File: src/rtl/pe_pkg.sv
// pe_pkg: shared PE mode encodings, format field widths, biases and beat layout
package pe_pkg;
  localparam int LANES = 4;
  localparam int MAN_W = 53;
  localparam int EXP_W = 13;
  localparam logic [1:0] MODE_FP16 = 2'b00;
  localparam logic [1:0] MODE_FP32 = 2'b01;
  localparam logic [1:0] MODE_FP64 = 2'b10;
  localparam logic [1:0] MODE_IDLE = 2'b11;
  localparam int FP16_EW = 5;
  localparam int FP16_FW = 10;
  localparam int FP32_EW = 8;
  localparam int FP32_FW = 23;
  localparam int FP64_EW = 11;
  localparam int FP64_FW = 52;
  localparam int FP16_BIAS = 15;
  localparam int FP32_BIAS = 127;
  localparam int FP64_BIAS = 1023;
  typedef struct packed {
    logic sign;
    logic [FP64_EW-1:0] exp;
    logic [MAN_W-1:0] man;
    logic zero;
    logic inf;
    logic nan;
  } fld_t;
  typedef struct packed {
    logic [1:0] mode;
    logic [LANES-1:0] sign;
    logic [LANES*MAN_W-1:0] man_a;
    logic [LANES*MAN_W-1:0] man_b;
    logic [LANES*EXP_W-1:0] exp_sum;
    logic [LANES-1:0] zero;
    logic nan;
    logic inf;
  } beat_t;
  function automatic beat_t beat_rst();
    beat_t r;
    r = '0;
    r.mode = MODE_IDLE;
    r.zero = '1;
    return r;
  endfunction
endpackage

File: src/rtl/fp_field_decode.sv
// fp_field_decode: splits one IEEE operand into sign/exponent/mantissa and special flags
module fp_field_decode #(
  parameter int EW = 5,
  parameter int FW = 10
) (
  input  logic [EW+FW:0] x,
  output logic           sign,
  output logic [EW-1:0]  exp,
  output logic [FW:0]    man,
  output logic           is_zero,
  output logic           is_inf,
  output logic           is_nan
);
  logic [EW-1:0] e;
  logic [FW-1:0] f;
  assign {sign, e, f} = x;
  assign is_zero = e == '0 && f == '0;
  assign is_inf = &e && f == '0;
  assign is_nan = &e && f != '0;
  // subnormals share the exponent of the smallest normal
  assign exp = (e == '0 && !is_zero) ? EW'(1) : e;
  assign man = {|e, f};
endmodule

File: src/rtl/pip0_unpacking.sv
// pip0_unpacking: per-lane FP operand decode, product exponents and max, 2-stage valid/ready
module pip0_unpacking
  import pe_pkg::*;
(
  input  logic                   clk,
  input  logic                   rstn,
  input  logic                   i_valid,
  output logic                   o_ready_in,
  input  logic [1:0]             i_mode_sel,
  input  logic [63:0]            i_a,
  input  logic [63:0]            i_b,
  output logic                   o_valid,
  input  logic                   i_ready,
  output logic [1:0]             o_mode_sel,
  output logic [LANES-1:0]       o_sign,
  output logic [LANES*MAN_W-1:0] o_man_a,
  output logic [LANES*MAN_W-1:0] o_man_b,
  output logic [LANES*EXP_W-1:0] o_exp_sum,
  output logic [EXP_W-1:0]       o_exp_max,
  output logic [LANES-1:0]       o_zero,
  output logic                   o_nan,
  output logic                   o_inf
);
  logic [63:0] opnd [2];
  fld_t d16 [2][LANES];
  fld_t d32 [2][2];
  fld_t d64 [2];
  assign opnd[0] = i_a;
  assign opnd[1] = i_b;
  for (genvar o = 0; o < 2; o++) begin : g_op
    for (genvar k = 0; k < LANES; k++) begin : g_h
      logic s, z, fi, fn;
      logic [FP16_EW-1:0] e;
      logic [FP16_FW:0] m;
      fp_field_decode #(.EW(FP16_EW), .FW(FP16_FW)) u_dec (
        .x(opnd[o][16*k +: 16]), .sign(s), .exp(e), .man(m), .is_zero(z), .is_inf(fi), .is_nan(fn)
      );
      assign d16[o][k] = '{s, FP64_EW'(e), MAN_W'(m), z, fi, fn};
    end
    for (genvar k = 0; k < 2; k++) begin : g_s
      logic s, z, fi, fn;
      logic [FP32_EW-1:0] e;
      logic [FP32_FW:0] m;
      fp_field_decode #(.EW(FP32_EW), .FW(FP32_FW)) u_dec (
        .x(opnd[o][32*k +: 32]), .sign(s), .exp(e), .man(m), .is_zero(z), .is_inf(fi), .is_nan(fn)
      );
      assign d32[o][k] = '{s, FP64_EW'(e), MAN_W'(m), z, fi, fn};
    end
    begin : g_d
      logic s, z, fi, fn;
      logic [FP64_EW-1:0] e;
      logic [FP64_FW:0] m;
      fp_field_decode #(.EW(FP64_EW), .FW(FP64_FW)) u_dec (
        .x(opnd[o]), .sign(s), .exp(e), .man(m), .is_zero(z), .is_inf(fi), .is_nan(fn)
      );
      assign d64[o] = '{s, e, m, z, fi, fn};
    end
  end
  logic [LANES-1:0] l_sign, l_zero, l_nan, l_inf;
  logic [LANES*MAN_W-1:0] l_man_a, l_man_b;
  logic [LANES*EXP_W-1:0] l_exp;
  for (genvar k = 0; k < LANES; k++) begin : g_lane
    logic act;
    fld_t a, b;
    assign act = i_mode_sel == MODE_FP16 || (k < 2 && i_mode_sel == MODE_FP32) || (k == 0 && i_mode_sel == MODE_FP64);
    assign a = !act ? '0 : i_mode_sel == MODE_FP16 ? d16[0][k] : i_mode_sel == MODE_FP32 ? d32[0][k%2] : d64[0];
    assign b = !act ? '0 : i_mode_sel == MODE_FP16 ? d16[1][k] : i_mode_sel == MODE_FP32 ? d32[1][k%2] : d64[1];
    assign l_sign[k] = a.sign ^ b.sign;
    assign l_zero[k] = !act || a.zero || b.zero;
    assign l_nan[k] = act && (a.nan || b.nan || (a.inf && b.zero) || (a.zero && b.inf));
    assign l_inf[k] = (a.inf || b.inf) && !l_nan[k];
    assign l_man_a[k*MAN_W +: MAN_W] = a.man;
    assign l_man_b[k*MAN_W +: MAN_W] = b.man;
    assign l_exp[k*EXP_W +: EXP_W] = l_zero[k] ? '0 : EXP_W'(a.exp) + EXP_W'(b.exp);
  end
  beat_t nb, s1, s2;
  logic s1_valid, s2_rdy, take;
  logic [EXP_W-1:0] mx;
  assign nb = '{i_mode_sel, l_sign, l_man_a, l_man_b, l_exp, l_zero, |l_nan, |l_inf && !(|l_nan)};
  always_comb begin
    mx = '0;
    for (int k = 0; k < LANES; k++)
      mx = (!s1.zero[k] && s1.exp_sum[k*EXP_W +: EXP_W] > mx) ? s1.exp_sum[k*EXP_W +: EXP_W] : mx;
  end
  assign s2_rdy = !o_valid || i_ready;
  assign o_ready_in = !s1_valid || s2_rdy;
  // idle beats complete the handshake but never occupy S1
  assign take = i_valid && i_mode_sel != MODE_IDLE;
  always_ff @(posedge clk or negedge rstn)
    if (!rstn) begin
      s1_valid <= 1'b0;
      s1 <= beat_rst();
      o_valid <= 1'b0;
      s2 <= beat_rst();
      o_exp_max <= '0;
    end else begin
      if (o_ready_in) s1_valid <= take;
      if (o_ready_in && take) s1 <= nb;
      if (s2_rdy) o_valid <= s1_valid;
      if (s2_rdy && s1_valid) begin
        s2 <= s1;
        o_exp_max <= mx;
      end
    end
  assign o_mode_sel = s2.mode;
  assign o_sign = s2.sign;
  assign o_man_a = s2.man_a;
  assign o_man_b = s2.man_b;
  assign o_exp_sum = s2.exp_sum;
  assign o_zero = s2.zero;
  assign o_nan = s2.nan;
  assign o_inf = s2.inf;
endmodule

File: config.mk
export PLATFORM = asap7
export DESIGN_NAME = pip0_unpacking
export DESIGN_NICKNAME = d
export VERILOG_FILES = /design/src/rtl/pe_pkg.sv /design/src/rtl/fp_field_decode.sv /design/src/rtl/pip0_unpacking.sv
export SDC_FILE = /design/constraint.sdc
export NUM_CORES = 1
export LEC_CHECK = 0
export ABC_AREA = 1
export BUFFER_PORTS_ARGS = -buffer_cell BUFx2_ASAP7_75t_R
export CORE_ASPECT_RATIO = 1.2
export CORE_MARGIN = 1
export CORE_UTILIZATION = 40
export CORNER = TC
export CTS_CLUSTER_DIAMETER = 50
export DETAILED_ROUTE_END_ITERATION = 10
export GPL_TIMING_DRIVEN = 0
export PLACE_DENSITY = 0.65
export REMOVE_ABC_BUFFERS = 1
export SYNTH_ARGS = -nofsm -noshare
export SYNTH_HDL_FRONTEND = slang
export SYNTH_SLANG_ARGS = --single-unit
export TNS_END_PERCENT = 1
File: constraint.sdc
# times in ps, capacitances in fF
create_clock -name clk -period 730 [get_ports clk]
set_clock_uncertainty 5 [all_clocks]
set_input_delay 146 -clock clk [delete_from_list [all_inputs] [get_ports clk]]
set_output_delay 146 -clock clk [all_outputs]
set_load 1 [all_outputs]
==> results_tabular.tex, run 1 <==
\begin{tabular}{lr}
\hline
Metric & Value \\
\hline
\multicolumn{2}{l}{\textbf{Clock network}} \\
Number of buffers on the longest clock path & 3 \\
Worst-path clk slew & 19 ps \\
Clock tree sinks & 500 \\
Number of H-tree branching levels & 1 \\
CTS Hold Buffers Added & 0 \\
Clock insertion delay at the later pin of the skew report & 110 ps \\
Clock tree from TritonCTS & built \\
CTS Buf Count & 27 \\
Cell chosen for the clock root & BUFx8\_ASAP7\_75t\_R \\
\multicolumn{2}{l}{\textbf{Die}} \\
Die area & 1092 um2 \\
Core region area & 955.0 um2 \\
DIE WIDTH & 30.34 um \\
Row cnt & between 100 and 150 \\
\# IOs & 637 \\
Initial standard-cell utilization of the core & a little over 40\% \\
Height of the die & 36.00 um \\
\multicolumn{2}{l}{\textbf{GRT}} \\
First-pass GRT wire length & between 10 and 15 mm \\
Total overflow reported by the global router & 0 \\
Largest net degree at the start of global routing & slightly above 90 \\
All-Layer GR Usage & 10.44\% \\
Number of global-route vias before repair & around 25k \\
\multicolumn{2}{l}{\textbf{Route}} \\
Total iterations of the first detailed-routing run & 4 \\
Remaining antenna violation count after routing & 0 \\
Via density per instance & 6.695 \\
Wirelength per Cell & between 2 and 2.5 um \\
Final wirelength & $\sim$9.8 mm \\
DRC viols & 0 \\
Total via count in the routed design & 27.25k \\
Iteration-0 DRC count of the detailed router & 642 \\
\multicolumn{2}{l}{\textbf{Critical path}} \\
Worst-path maximum fanout & 3 \\
Required time reported for the critical path endpoint & between 800 and 900 ps \\
Cell occurring most often along the worst timing path & FAx1\_ASAP7\_75t\_R \\
Crit Reg-Reg Endpoint & o\_exp\_max[3] \\
Critical path startpoint & i\_b[39] \\
Worst setup endpoint & s1[16] \\
Nature of the critical path startpoint & primary input \\
Buffering stage count on the worst path with inverters included & 5 \\
Kind of critical path & in2reg \\
Crit path capture type & flip-flop \\
FF-to-FF path depth & 24 \\
Worst R2R Start & s1[12] \\
Arrival @ worst endpoint & 822 ps \\
Register-to-register setup slack & 10 ps \\
Dominant delay contributor by cell family on the critical path & simple AND/OR/NAND/NOR gates \\
Worst path max stage delay & 55 ps \\
Slowest stage cell, crit path & OR4x2\_ASAP7\_75t\_R \\
Cell depth of the worst setup path & 27 \\
\multicolumn{2}{l}{\textbf{Timing}} \\
Worst Setup Slack, final & -21.65 ps \\
Shortest clock period the worst path allows after layout & 751.6 ps \\
Transition at the pin with the smallest max-transition slack & 216.0 ps \\
Highest attainable clock frequency & approximately 1.3 GHz \\
Count of endpoints failing setup in the final report & 1 \\
Final Cycle Share & 103.0\% \\
Slew Limit Fails & 0 \\
Setup repair after global routing missed its margin & true \\
Count of endpoints failing hold in the final timing report & 0 \\
Rel. slew slack & about a third \\
\multicolumn{2}{l}{\textbf{Synthesis}} \\
Post-synthesis sequential area ratio & 49.18\% \\
Yosys synthesis warning count & 1 \\
Top cell types by occurrence after synthesis & 582 x INVx1\_ASAP7\_75t\_R, 500 x DFFASRHQNx1\_ASAP7\_75t\_R, 372 x BUFx2\_ASAP7\_75t\_R \\
Library cell occupying the most area in the post-synthesis netlist & DFFASRHQNx1\_ASAP7\_75t\_R \\
Share of the synthesized area in the top cell type & 49.18\% \\
Post-synthesis instance area & 385.4 um2 \\
Most repeated cell in the gate-level netlist after synthesis & INVx1\_ASAP7\_75t\_R \\
Most common flop cell mapped by yosys & DFFASRHQNx1\_ASAP7\_75t\_R \\
Unique cell type count in the Yosys netlist & 40 \\
Synthesized area per cell & 0.1354 um2 \\
Number of register bits inferred by synthesis & 500 \\
Post-Syn Instances & 2847 \\
Synth top area cells & DFFASRHQNx1\_ASAP7\_75t\_R 49\%, NOR2x1\_ASAP7\_75t\_R 7.5\%, AO21x1\_ASAP7\_75t\_R 7.1\% \\
Proportion of synthesized flip-flops having asynchronous set or reset & 100.0\% \\
\multicolumn{2}{l}{\textbf{Cells and area}} \\
Nets@finish & 3880 \\
Layout area overhead & 19.14\% \\
Final instance area & 459.2 um2 \\
Number of diodes added for antenna fixing & 0 \\
Final standard cell utilization of the core & between 40 and 50\% \\
Share of final-layout standard cells stronger than drive strength 1 & 18.44\% \\
\multicolumn{2}{l}{\textbf{Placement}} \\
Final weighted congestion of routability-driven global placement & between 0.5 and 0.6 \\
Worst slack at placement & -179.4 ps \\
Cell area after placement & 442.0 um2 \\
Dpl hpwl & 7.503 mm \\
Count of buffers inserted at the top-level ports & 390 \\
\multicolumn{2}{l}{\textbf{Status}} \\
Run status & finished with violations \\
Violated checks & negative setup slack \\
\multicolumn{2}{l}{\textbf{Pwr}} \\
Standby leakage power & 0.2971 uW \\
Ratio of total power to cell area & 4763 nW/um2 \\
Total power consumption of the routed design & around 2200 uW \\
Worst supply voltage drop on vdd & between 1.5 and 2 mV \\
\multicolumn{2}{l}{\textbf{Run}} \\
Max-cap check violation count & 0 \\
\multicolumn{2}{l}{\textbf{Hold path}} \\
Tightest Hold Check Type & in2async \\
\hline
\end{tabular}
==> layout by cell type (no fill, tap or decap), types with 10 or more instances in the layout <==
cell and count:
INVx1_ASAP7_75t_R 572, DFFASRHQNx1_ASAP7_75t_R 500, TIEHIx1_ASAP7_75t_R 500, BUFx2_ASAP7_75t_R 382, NOR2x1_ASAP7_75t_R 327, AO21x1_ASAP7_75t_R 314
TIELOx1_ASAP7_75t_R 246, AO22x1_ASAP7_75t_R 200, NAND2x1_ASAP7_75t_R 119, OA21x2_ASAP7_75t_R 55, OAI21x1_ASAP7_75t_R 50, AOI21x1_ASAP7_75t_R 43
BUFx3_ASAP7_75t_R 41, AND2x2_ASAP7_75t_R 36, BUFx10_ASAP7_75t_R 35, AND3x1_ASAP7_75t_R 33, BUFx6f_ASAP7_75t_R 29, BUFx16f_ASAP7_75t_R 26
AO32x1_ASAP7_75t_R 25, OR3x1_ASAP7_75t_R 20, NOR3x1_ASAP7_75t_R 19, AND5x1_ASAP7_75t_R 17, NAND3x1_ASAP7_75t_R 16, OR4x1_ASAP7_75t_R 15
BUFx8_ASAP7_75t_R 12, AOI22x1_ASAP7_75t_R 11, XOR2x2_ASAP7_75t_R 11, AO221x1_ASAP7_75t_R 10
==> state kept, by name (all words and copies together), names as in the netlist <==
name        count
o_exp_max      12
o_mode_sel      2
s1_valid        1
o_valid         1
s1            243
o_man_b        99
o_sign          4
o_zero          4
o_inf           1
o_nan           1
o_man_a        99
o_exp_sum      33
==> how the worst min path moves through the flow <==
stage	start	end	slack (ps)
2_1_floorplan	s1[5]	s1[5]	51
3_3_place_gp	s1[27]	s1[27]	53
3_5_place_dp	s1[27]	s1[27]	54
4_1_cts	rstn	o_man_b[48]	19
5_1_grt	rstn	o_man_b[48]	18
6_report	rstn	o_man_b[48]	27
==> layout make-up <==
class,instances,area [um2]
fill,5162,495.8
sequential,500,189.5
multi-input combinational,1381,142.6
timing repair buffer,498,48.03
tie,746,32.63
inverter,583,25.73
clock buffer,42,10.53
tap,313,9.127
clock inverter,8,0.9331
==> routing by layer <==
layer / global-route usage, % / vias to the layer above / wire length, um
M1: - / 9822 / -
M3: 21.36 / 1787 / 4753
M4: 3.472 / 421 / 1079
M7: 0 / - / 0
M6: 0 / 0 / 0
M5: 3.260 / 0 / 509
M2: 23.16 / 15224 / 3454
==> repair_timing <==
item / 4_1_cts / 5_1_grt
setup buffers: 22 / 18
pin swaps: 34 / 32
gates resized for setup: 38 / 17
endpoints found under the hold margin: 0 / 0
setup endpoints to repair: 10 / 9
==> cells by family (layout without fill, tap and decap cells) <==
| group | after synthesis | count (layout) | share of synthesized area [%] |
|---|---|---|---|
| AND/OR/NAND/NOR | 637 | 637 | 15.53 |
| AO/OA/AOI/OAI | 722 | 722 | 20.30 |
| other | 2 | 746 | 0.02270 |
| adder cells (fa/ha/maj) | 9 | 9 | 0.4767 |
| buffers and inverters | 964 | 1131 | 13.94 |
| XOR/XNOR | 13 | 13 | 0.5410 |
| flip-flops | 500 | 500 | 49.18 |
==> stage by stage <==
stage	hold WS, ps	setup TNS [ps]	cells
6_report	26.92	-21.65	4071
5_1_grt	17.75	-101.7	4071
4_1_cts	18.66	-52.71	4053
3_5_place_dp	53.80	-1471	3981
3_3_place_gp	53.34	-863170	3913
2_1_floorplan	51.30	-426011	3210
==> power by group <==
group          switching [uW]  internal (uW)  leakage, uW
Clock                     289            304       0.0170
Sequential               83.0            781       0.0793
Combinational             407            321        0.201
Total                     780           1410        0.297
(Power assumes the default switching activity.)
==> inputs of run 2 (changes only) <==
Settings changed: CTS_BUF_LIST set to BUFx16f_ASAP7_75t_R, REMOVE_ABC_BUFFERS 1 to not set.
==> run 2 against run 1 <==
The run still ends with negative setup slack unresolved; non-clock buffer count is 296 higher; fmax about the same; worst setup slack better by 0.69 ps; design area is 2.7% higher; critical path type unchanged; largest cell class unchanged.
==> results_tabular.tex, run 2 (synthesis results as in run 1) <==
\begin{tabular}{lr}
\hline
Metric & Value \\
\hline
\multicolumn{2}{l}{\textbf{Die}} \\
\# IOs & 637 (unchanged) \\
Height of the die & 36.00 um (unchanged) \\
Die area & 1092 um2 (unchanged) \\
Core region area & 955.0 um2 (unchanged) \\
Initial standard-cell utilization of the core & 40.36\% (unchanged) \\
DIE WIDTH & 30.34 um (unchanged) \\
Row cnt & 125 (unchanged) \\
\multicolumn{2}{l}{\textbf{Cells and area}} \\
Nets@finish & 4176 (+7.6\%) \\
Layout area overhead & 22.34\% \\
Register ranked first by flip-flop count & s1 \\
Number of diodes added for antenna fixing & 0 (unchanged) \\
Flip-flop count of the largest register, all copies and words added & 243 (unchanged) \\
Final instance area & 471.5 um2 (+2.7\%) \\
Most common cell after layout, fill and taps aside & BUFx2\_ASAP7\_75t\_R \\
Final standard cell utilization of the core & 49.37\% (+1.3 points) \\
Share of final-layout standard cells stronger than drive strength 1 & 24.23\% (+5.8 points) \\
Most frequent cells in the layout & 738 x BUFx2\_ASAP7\_75t\_R, 575 x INVx1\_ASAP7\_75t\_R, 500 x DFFASRHQNx1\_ASAP7\_75t\_R, 500 x TIEHIx1\_ASAP7\_75t\_R, 330 x NOR2x1\_ASAP7\_75t\_R \\
\multicolumn{2}{l}{\textbf{Critical path}} \\
Arrival @ worst endpoint & 807 ps (-15 ps) \\
Crit Reg-Reg Endpoint & o\_exp\_max[1] \\
Crit path capture type & flip-flop \\
Cell occurring most often along the worst timing path & FAx1\_ASAP7\_75t\_R \\
Slowest stage cell, crit path & OR4x1\_ASAP7\_75t\_R \\
Worst path max stage delay & 39 ps (-16 ps) \\
Nature of the critical path startpoint & primary input \\
Critical path startpoint & i\_b[2] \\
Worst R2R Start & s1[11] \\
Worst setup endpoint & s1[16] \\
Register-to-register setup slack & 31 ps (+21 ps) \\
FF-to-FF path depth & 27 (+13\%) \\
Kind of critical path & in2reg \\
Worst-path maximum fanout & 3 (unchanged) \\
Required time reported for the critical path endpoint & 786 ps (-15 ps) \\
\multicolumn{2}{l}{\textbf{Pwr}} \\
Standby leakage power & 0.3152 uW (+6.1\%) \\
Power Internal & 1368 uW (-2.8\%) \\
Clk network pwr share & 26.1\% (-1.1 points) \\
Total power consumption of the routed design & 2175 uW (-0.53\%) \\
Portion of total power attributed to sequential cells & 39.8\% (+0.3 points) \\
Switching Fraction & 37.10\% (+1.4 points) \\
Worst supply voltage drop on vdd & 2.536 mV (+28\%) \\
Share of total power in combinational logic & 34.1\% (+0.8 points) \\
Net Switching & 807.1 uW (+3.5\%) \\
Ratio of total power to cell area & 4614 nW/um2 (-3.1\%) \\
\multicolumn{2}{l}{\textbf{GRT}} \\
Number of global-route vias before repair & 25.24k (+2.6\%) \\
Largest net degree at the start of global routing & 106 (+16\%) \\
M4 capacity usage during global routing & 3.899\% (+0.43 points) \\
First-pass GRT wire length & 16.01 mm (+11\%) \\
M2 track utilization from global routing & 26.98\% (+3.8 points) \\
M3 Use GR & 24.34\% (+3.0 points) \\
Total overflow reported by the global router & 0 (unchanged) \\
Most utilized layer in the global route result & M2 \\
All-Layer GR Usage & 12.03\% (+1.6 points) \\
\multicolumn{2}{l}{\textbf{Clock network}} \\
Number of buffers on the longest clock path & 3 (unchanged) \\
CTS Buf Count & 27 (unchanged) \\
Clock insertion delay at the later pin of the skew report & 85 ps (-25 ps) \\
Worst-path clk slew & 18 ps (about the same) \\
Cell chosen for the clock root & BUFx16f\_ASAP7\_75t\_R \\
Clock tree from TritonCTS & built \\
Clock tree sinks & 500 (unchanged) \\
Number of H-tree branching levels & 1 (unchanged) \\
\multicolumn{2}{l}{\textbf{Route}} \\
Iteration-0 DRC count of the detailed router & 640 (-0.31\%) \\
DRC viols & 0 (unchanged) \\
Wirelength per Cell & 2.587 um (+7.5\%) \\
Remaining antenna violation count after routing & 0 (unchanged) \\
Total via count in the routed design & 29.23k (+7.3\%) \\
Total iterations of the first detailed-routing run & 4 (unchanged) \\
Final wirelength & 11.30 mm (+15\%) \\
Via density per instance & 6.695 (about the same) \\
\multicolumn{2}{l}{\textbf{Timing}} \\
Setup repair after global routing missed its margin & true \\
Shortest clock period the worst path allows after layout & 751.0 ps (-0.6911 ps) \\
Count of endpoints failing setup in the final report & 3 (+2) \\
Final Cycle Share & 102.9\% (about the same) \\
Rel. slew slack & 26.79\% (-5.7 points) \\
Transition at the pin with the smallest max-transition slack & 234.3 ps (+18.33 ps) \\
Slew Limit Fails & 0 (unchanged) \\
Highest attainable clock frequency & 1.332 GHz (about the same) \\
Count of endpoints failing hold in the final timing report & 0 (unchanged) \\
Worst Setup Slack, final & -20.96 ps (+0.6911 ps) \\
\multicolumn{2}{l}{\textbf{Status}} \\
Run status & finished with violations \\
Violated checks & negative setup slack \\
\multicolumn{2}{l}{\textbf{Hold path}} \\
Tightest Hold Check Type & reg2reg \\
\multicolumn{2}{l}{\textbf{Placement}} \\
Count of buffers inserted at the top-level ports & 388 (-0.51\%) \\
Final weighted congestion of routability-driven global placement & 0.6145 (+8.4\%) \\
Cell area after placement & 457.8 um2 (+3.6\%) \\
Dpl hpwl & 8.959 mm (+19\%) \\
\multicolumn{2}{l}{\textbf{Run}} \\
Max-cap check violation count & 0 (unchanged) \\
\hline
\end{tabular}
==> run 2: layer usage <==
| layer | wire (um) | part of all wire, % |
|---|---|---|
| M5 | 616 | 5.5 |
| M7 | 0 | 0 |
| M4 | 1339 | 12 |
| M6 | 2 | 0.018 |
| M2 | 3945 | 35 |
| M3 | 5392 | 48 |
==> run 2: stage by stage <==
stage               setup WS, ps  hold slack, ps  setup TNS [ps]  cells
global route              -35.42           54.98          -73.05   4366
CTS                       -13.85           53.45          -22.41   4360
floorplan                 -62.58           51.30          -117.4   3591
detailed placement        -148.1           53.99          -547.2   4297
finish                    -20.96           52.80          -45.58   4366
global placement          -713.1           53.58         -182573   4292
==> run 2: final cells by class <==
type | instances | area, um2
inverter | 583 | 25.65
timing repair buffer | 414 | 33.10
clock buffer | 27 | 8.661
clock inverter | 22 | 2.202
multi-input combinational | 1381 | 142.3
tap | 313 | 9.127
fill | 5285 | 483.5
buffer | 380 | 28.23
tie | 746 | 32.63
sequential | 500 | 189.5
==> run 2: power by group through the flow <==
stage | clock (uW) | combinational (uW) | sequential (uW)
3_5_place_dp | 0 | 738 | 880
4_1_cts | 571 | 742 | 867
2_1_floorplan | 0 | 518 | 868
3_3_place_gp | 0 | 731 | 887
6_report | 568 | 741 | 866
5_1_grt | 593 | 783 | 873
==> run 2: critical path, delay by kind of cell <==
family | cells | cell delay, ps
buf+inv | 6 | 86
compound gates | 8 | 205
simple gates | 12 | 267
fa+ha+maj | 4 | 99
==> run 2: timing repair <==
action,4_1_cts,5_1_grt
pin swaps,26,21
endpoints found under the setup margin,3,3
setup buffers,15,6
gates resized for setup,31,13
hold buffers,0,0
==> run 2: worst min-delay path by stage <==
| stage | slack, ps | startpoint | endpoint | cells past startpoint |
|---|---|---|---|---|
| after floorplan | 51 | s1[5] | s1[5] | 1 |
| after global placement | 54 | s1[5] | s1[5] | 1 |
| after detailed placement | 54 | s1[5] | s1[5] | 1 |
| after CTS | 53 | s1[5] | s1[5] | 1 |
| after global routing | 55 | s1[5] | s1[5] | 1 |
| final | 53 | s1[5] | s1[5] | 1 |
==> inputs of run 3 (changes only) <==
Settings changed: PLACE_DENSITY 0.65 to not set.
Clock period 730 ps to 750 ps, I/O delays scaled along.
==> run 3 against run 2 <==
The flow still finishes with violations (negative setup slack); cell count down 0.14%; power fell by 2.7%; clock power down 3%; routed wire length increased by 1.1%; die area did not move.
==> results_tabular.tex, run 3 (synthesis results as in run 1) <==
\begin{tabular}{lr}
\hline
Metric & Value \\
\hline
\multicolumn{2}{l}{\textbf{Clock network}} \\
Clock tree sinks & 500 (unchanged) \\
Clock insertion delay at the later pin of the skew report & 84 ps (about the same) \\
Clock tree from TritonCTS & built \\
Cell chosen for the clock root & BUFx16f\_ASAP7\_75t\_R \\
Number of buffers on the longest clock path & 3 (unchanged) \\
Worst-path clk slew & 18 ps (about the same) \\
Number of H-tree branching levels & 1 (unchanged) \\
CTS Buf Count & 27 (unchanged) \\
CTS Hold Buffers Added & 0 (unchanged) \\
\multicolumn{2}{l}{\textbf{Die}} \\
DIE WIDTH & 30.34 um (unchanged) \\
Initial standard-cell utilization of the core & 40.36\% (unchanged) \\
\# IOs & 637 (unchanged) \\
Height of the die & 36.00 um (unchanged) \\
Core region area & 955.0 um2 (unchanged) \\
Row cnt & 125 (unchanged) \\
Die area & 1092 um2 (unchanged) \\
\multicolumn{2}{l}{\textbf{Critical path}} \\
Kind of critical path & in2reg \\
Critical path startpoint & i\_b[5] \\
Worst path max stage delay & 50 ps (+11 ps) \\
Arrival @ worst endpoint & 805 ps (-2 ps) \\
Worst R2R Start & s1[11] \\
Cell occurring most often along the worst timing path & FAx1\_ASAP7\_75t\_R \\
Required time reported for the critical path endpoint & 803 ps (+17 ps) \\
Slowest stage cell, crit path & FAx1\_ASAP7\_75t\_R \\
Crit path capture type & flip-flop \\
Nature of the critical path startpoint & primary input \\
Worst-path maximum fanout & 3 (unchanged) \\
\multicolumn{2}{l}{\textbf{Route}} \\
DRC viols & 0 (unchanged) \\
Total iterations of the first detailed-routing run & 4 (unchanged) \\
Final wirelength & 11.42 mm (+1.1\%) \\
Total via count in the routed design & 29.17k (-0.22\%) \\
Via density per instance & 6.690 (about the same) \\
Remaining antenna violation count after routing & 0 (unchanged) \\
Iteration-0 DRC count of the detailed router & 525 (-18\%) \\
Wirelength per Cell & 2.619 um (+1.2\%) \\
\multicolumn{2}{l}{\textbf{Cells and area}} \\
Layout area overhead & 22.20\% \\
Number of diodes added for antenna fixing & 0 (unchanged) \\
Most frequent cells in the layout & 740 x BUFx2\_ASAP7\_75t\_R, 576 x INVx1\_ASAP7\_75t\_R, 500 x DFFASRHQNx1\_ASAP7\_75t\_R, 500 x TIEHIx1\_ASAP7\_75t\_R, 329 x NOR2x1\_ASAP7\_75t\_R \\
Most common cell after layout, fill and taps aside & BUFx2\_ASAP7\_75t\_R \\
Nets@finish & 4171 (-0.12\%) \\
Flip-flop count of the largest register, all copies and words added & 243 (unchanged) \\
Register ranked first by flip-flop count & s1 \\
Count of fill cells added during filler insertion & 5440 (+2.9\%) \\
Share of final-layout standard cells stronger than drive strength 1 & 24.12\% (-0.11 points) \\
\multicolumn{2}{l}{\textbf{Pwr}} \\
Ratio of total power to cell area & 4494 nW/um2 (-2.6\%) \\
Worst supply voltage drop on vdd & 2.452 mV (-3.3\%) \\
Standby leakage power & 0.3144 uW (-0.24\%) \\
\multicolumn{2}{l}{\textbf{GRT}} \\
All-Layer GR Usage & 12.17\% (+0.14 points) \\
Total overflow reported by the global router & 0 (unchanged) \\
Largest net degree at the start of global routing & 98 (-7.5\%) \\
Number of global-route vias before repair & 25.39k (+0.61\%) \\
First-pass GRT wire length & 16.18 mm (+1.0\%) \\
\multicolumn{2}{l}{\textbf{Timing}} \\
Rel. slew slack & 28.68\% (+1.9 points) \\
Count of endpoints failing hold in the final timing report & 0 (unchanged) \\
Transition at the pin with the smallest max-transition slack & 228.2 ps (-6.069 ps) \\
Setup repair after global routing missed its margin & true \\
Shortest clock period the worst path allows after layout & 751.9 ps \\
Slew Limit Fails & 0 (unchanged) \\
Sum Neg Setup Slack & -1.928 ps (+43.65 ps) \\
Count of endpoints failing setup in the final report & 1 (-2) \\
Worst Setup Slack, final & -1.928 ps (+19.03 ps) \\
Final Cycle Share & 100.3\% \\
Highest attainable clock frequency & 1.330 GHz \\
\multicolumn{2}{l}{\textbf{Hold path}} \\
Startpoint of the lowest-slack hold path & s1[5] \\
Tightest Hold Check Type & reg2reg \\
\multicolumn{2}{l}{\textbf{Placement}} \\
Count of buffers inserted at the top-level ports & 388 (unchanged) \\
Worst slack at placement & -129.7 ps (+18.44 ps) \\
Final weighted congestion of routability-driven global placement & 0.6188 (+0.70\%) \\
Dpl hpwl & 9.059 mm (+1.1\%) \\
\multicolumn{2}{l}{\textbf{Status}} \\
Violated checks & negative setup slack \\
Run status & finished with violations \\
\multicolumn{2}{l}{\textbf{Run}} \\
Max-cap check violation count & 0 (unchanged) \\
\hline
\end{tabular}
## run 3: changes by cell type in the layout (fill, tap and decap cells not counted), sizes merged
| cell | change |
|---|---|
| BUF | -5 |
| CKINVDC | -1 |
## run 3: stage by stage
| step | total power (uW) | hold WS [ps] | util (%) | cells | instance area [um2] |
|---|---|---|---|---|---|
| after floorplan | 1349 | 51.30 | - | 3591 | 418.1 |
| after global placement | 1576 | 53.61 | 47.70 | 4292 | 455.6 |
| after detailed placement | 1576 | 53.90 | 47.94 | 4297 | 457.8 |
| after CTS | 2121 | 53.37 | 49.20 | 4358 | 469.9 |
| after global routing | 2190 | 55.42 | 49.32 | 4360 | 471.0 |
| final | 2116 | 53.06 | 49.32 | 4360 | 471.0 |
## run 3: layout make-up
cell class                      instances  area, um2  area share [%]
Buffer                                379      28.14           5.975
Clock buffer                           27      8.661           1.839
Clock inverter                         21      1.881          0.3994
Inverter                              583      25.65           5.445
Multi-Input combinational cell       1381      142.5           30.26
Sequential cell                       500      189.5           40.25
Tap cell                              313      9.127           1.938
Tie cell                              746      32.63           6.928
Timing Repair Buffer                  410      32.83           6.972
## run 3: path summary, 6_finish.rpt
check                      slack [ps]  depth (start not counted)           end
hold reg to reg                    53                          1         s1[5]
setup / recovery                   -2                         29        s1[16]
hold / removal                     53                          1         s1[5]
min in group asynchronous          74                          1   o_man_a[44]
setup reg to reg                   46                         27  o_exp_max[1]
max in group asynchronous         377                          3     o_zero[2]
## run 3: critical path, delay by kind of cell
kind                     cells  cell delay (ps)
buffers and inverters        5               61
AO/OA/AOI/OAI                9              217
AND/OR/NAND/NOR             11              252
adder cells (fa/ha/maj)      4              120
## run 3: repair_timing
item | CTS | global route
pin swaps | 26 | 30
setup endpoints to repair | 2 | 2
gates resized for setup | 16 | 31
setup buffers | 14 | 3
## run 3: per-layer routing
| metal | vias to the layer above | share of wire (%) | routed length, um | global-route usage, % |
|---|---|---|---|---|
| M3 | 2158 | 48 | 5435 | 24.61 |
| M1 | 10401 | - | - | - |
| M2 | 16178 | 35 | 4047 | 27.43 |
| M4 | 429 | 12 | 1315 | 3.864 |
| M7 | - | 0 | 0 | 0 |
| M5 | 2 | 5.4 | 622 | 3.903 |
| M6 | 0 | 0 | 0 | 0 |
## run 3: power breakdown
group	internal (uW)	leakage (uW)	switching [uW]
logic	309	0.220	413
clock network	260	0.0157	291
registers	761	0.0793	81.4
total	1330	0.314	786
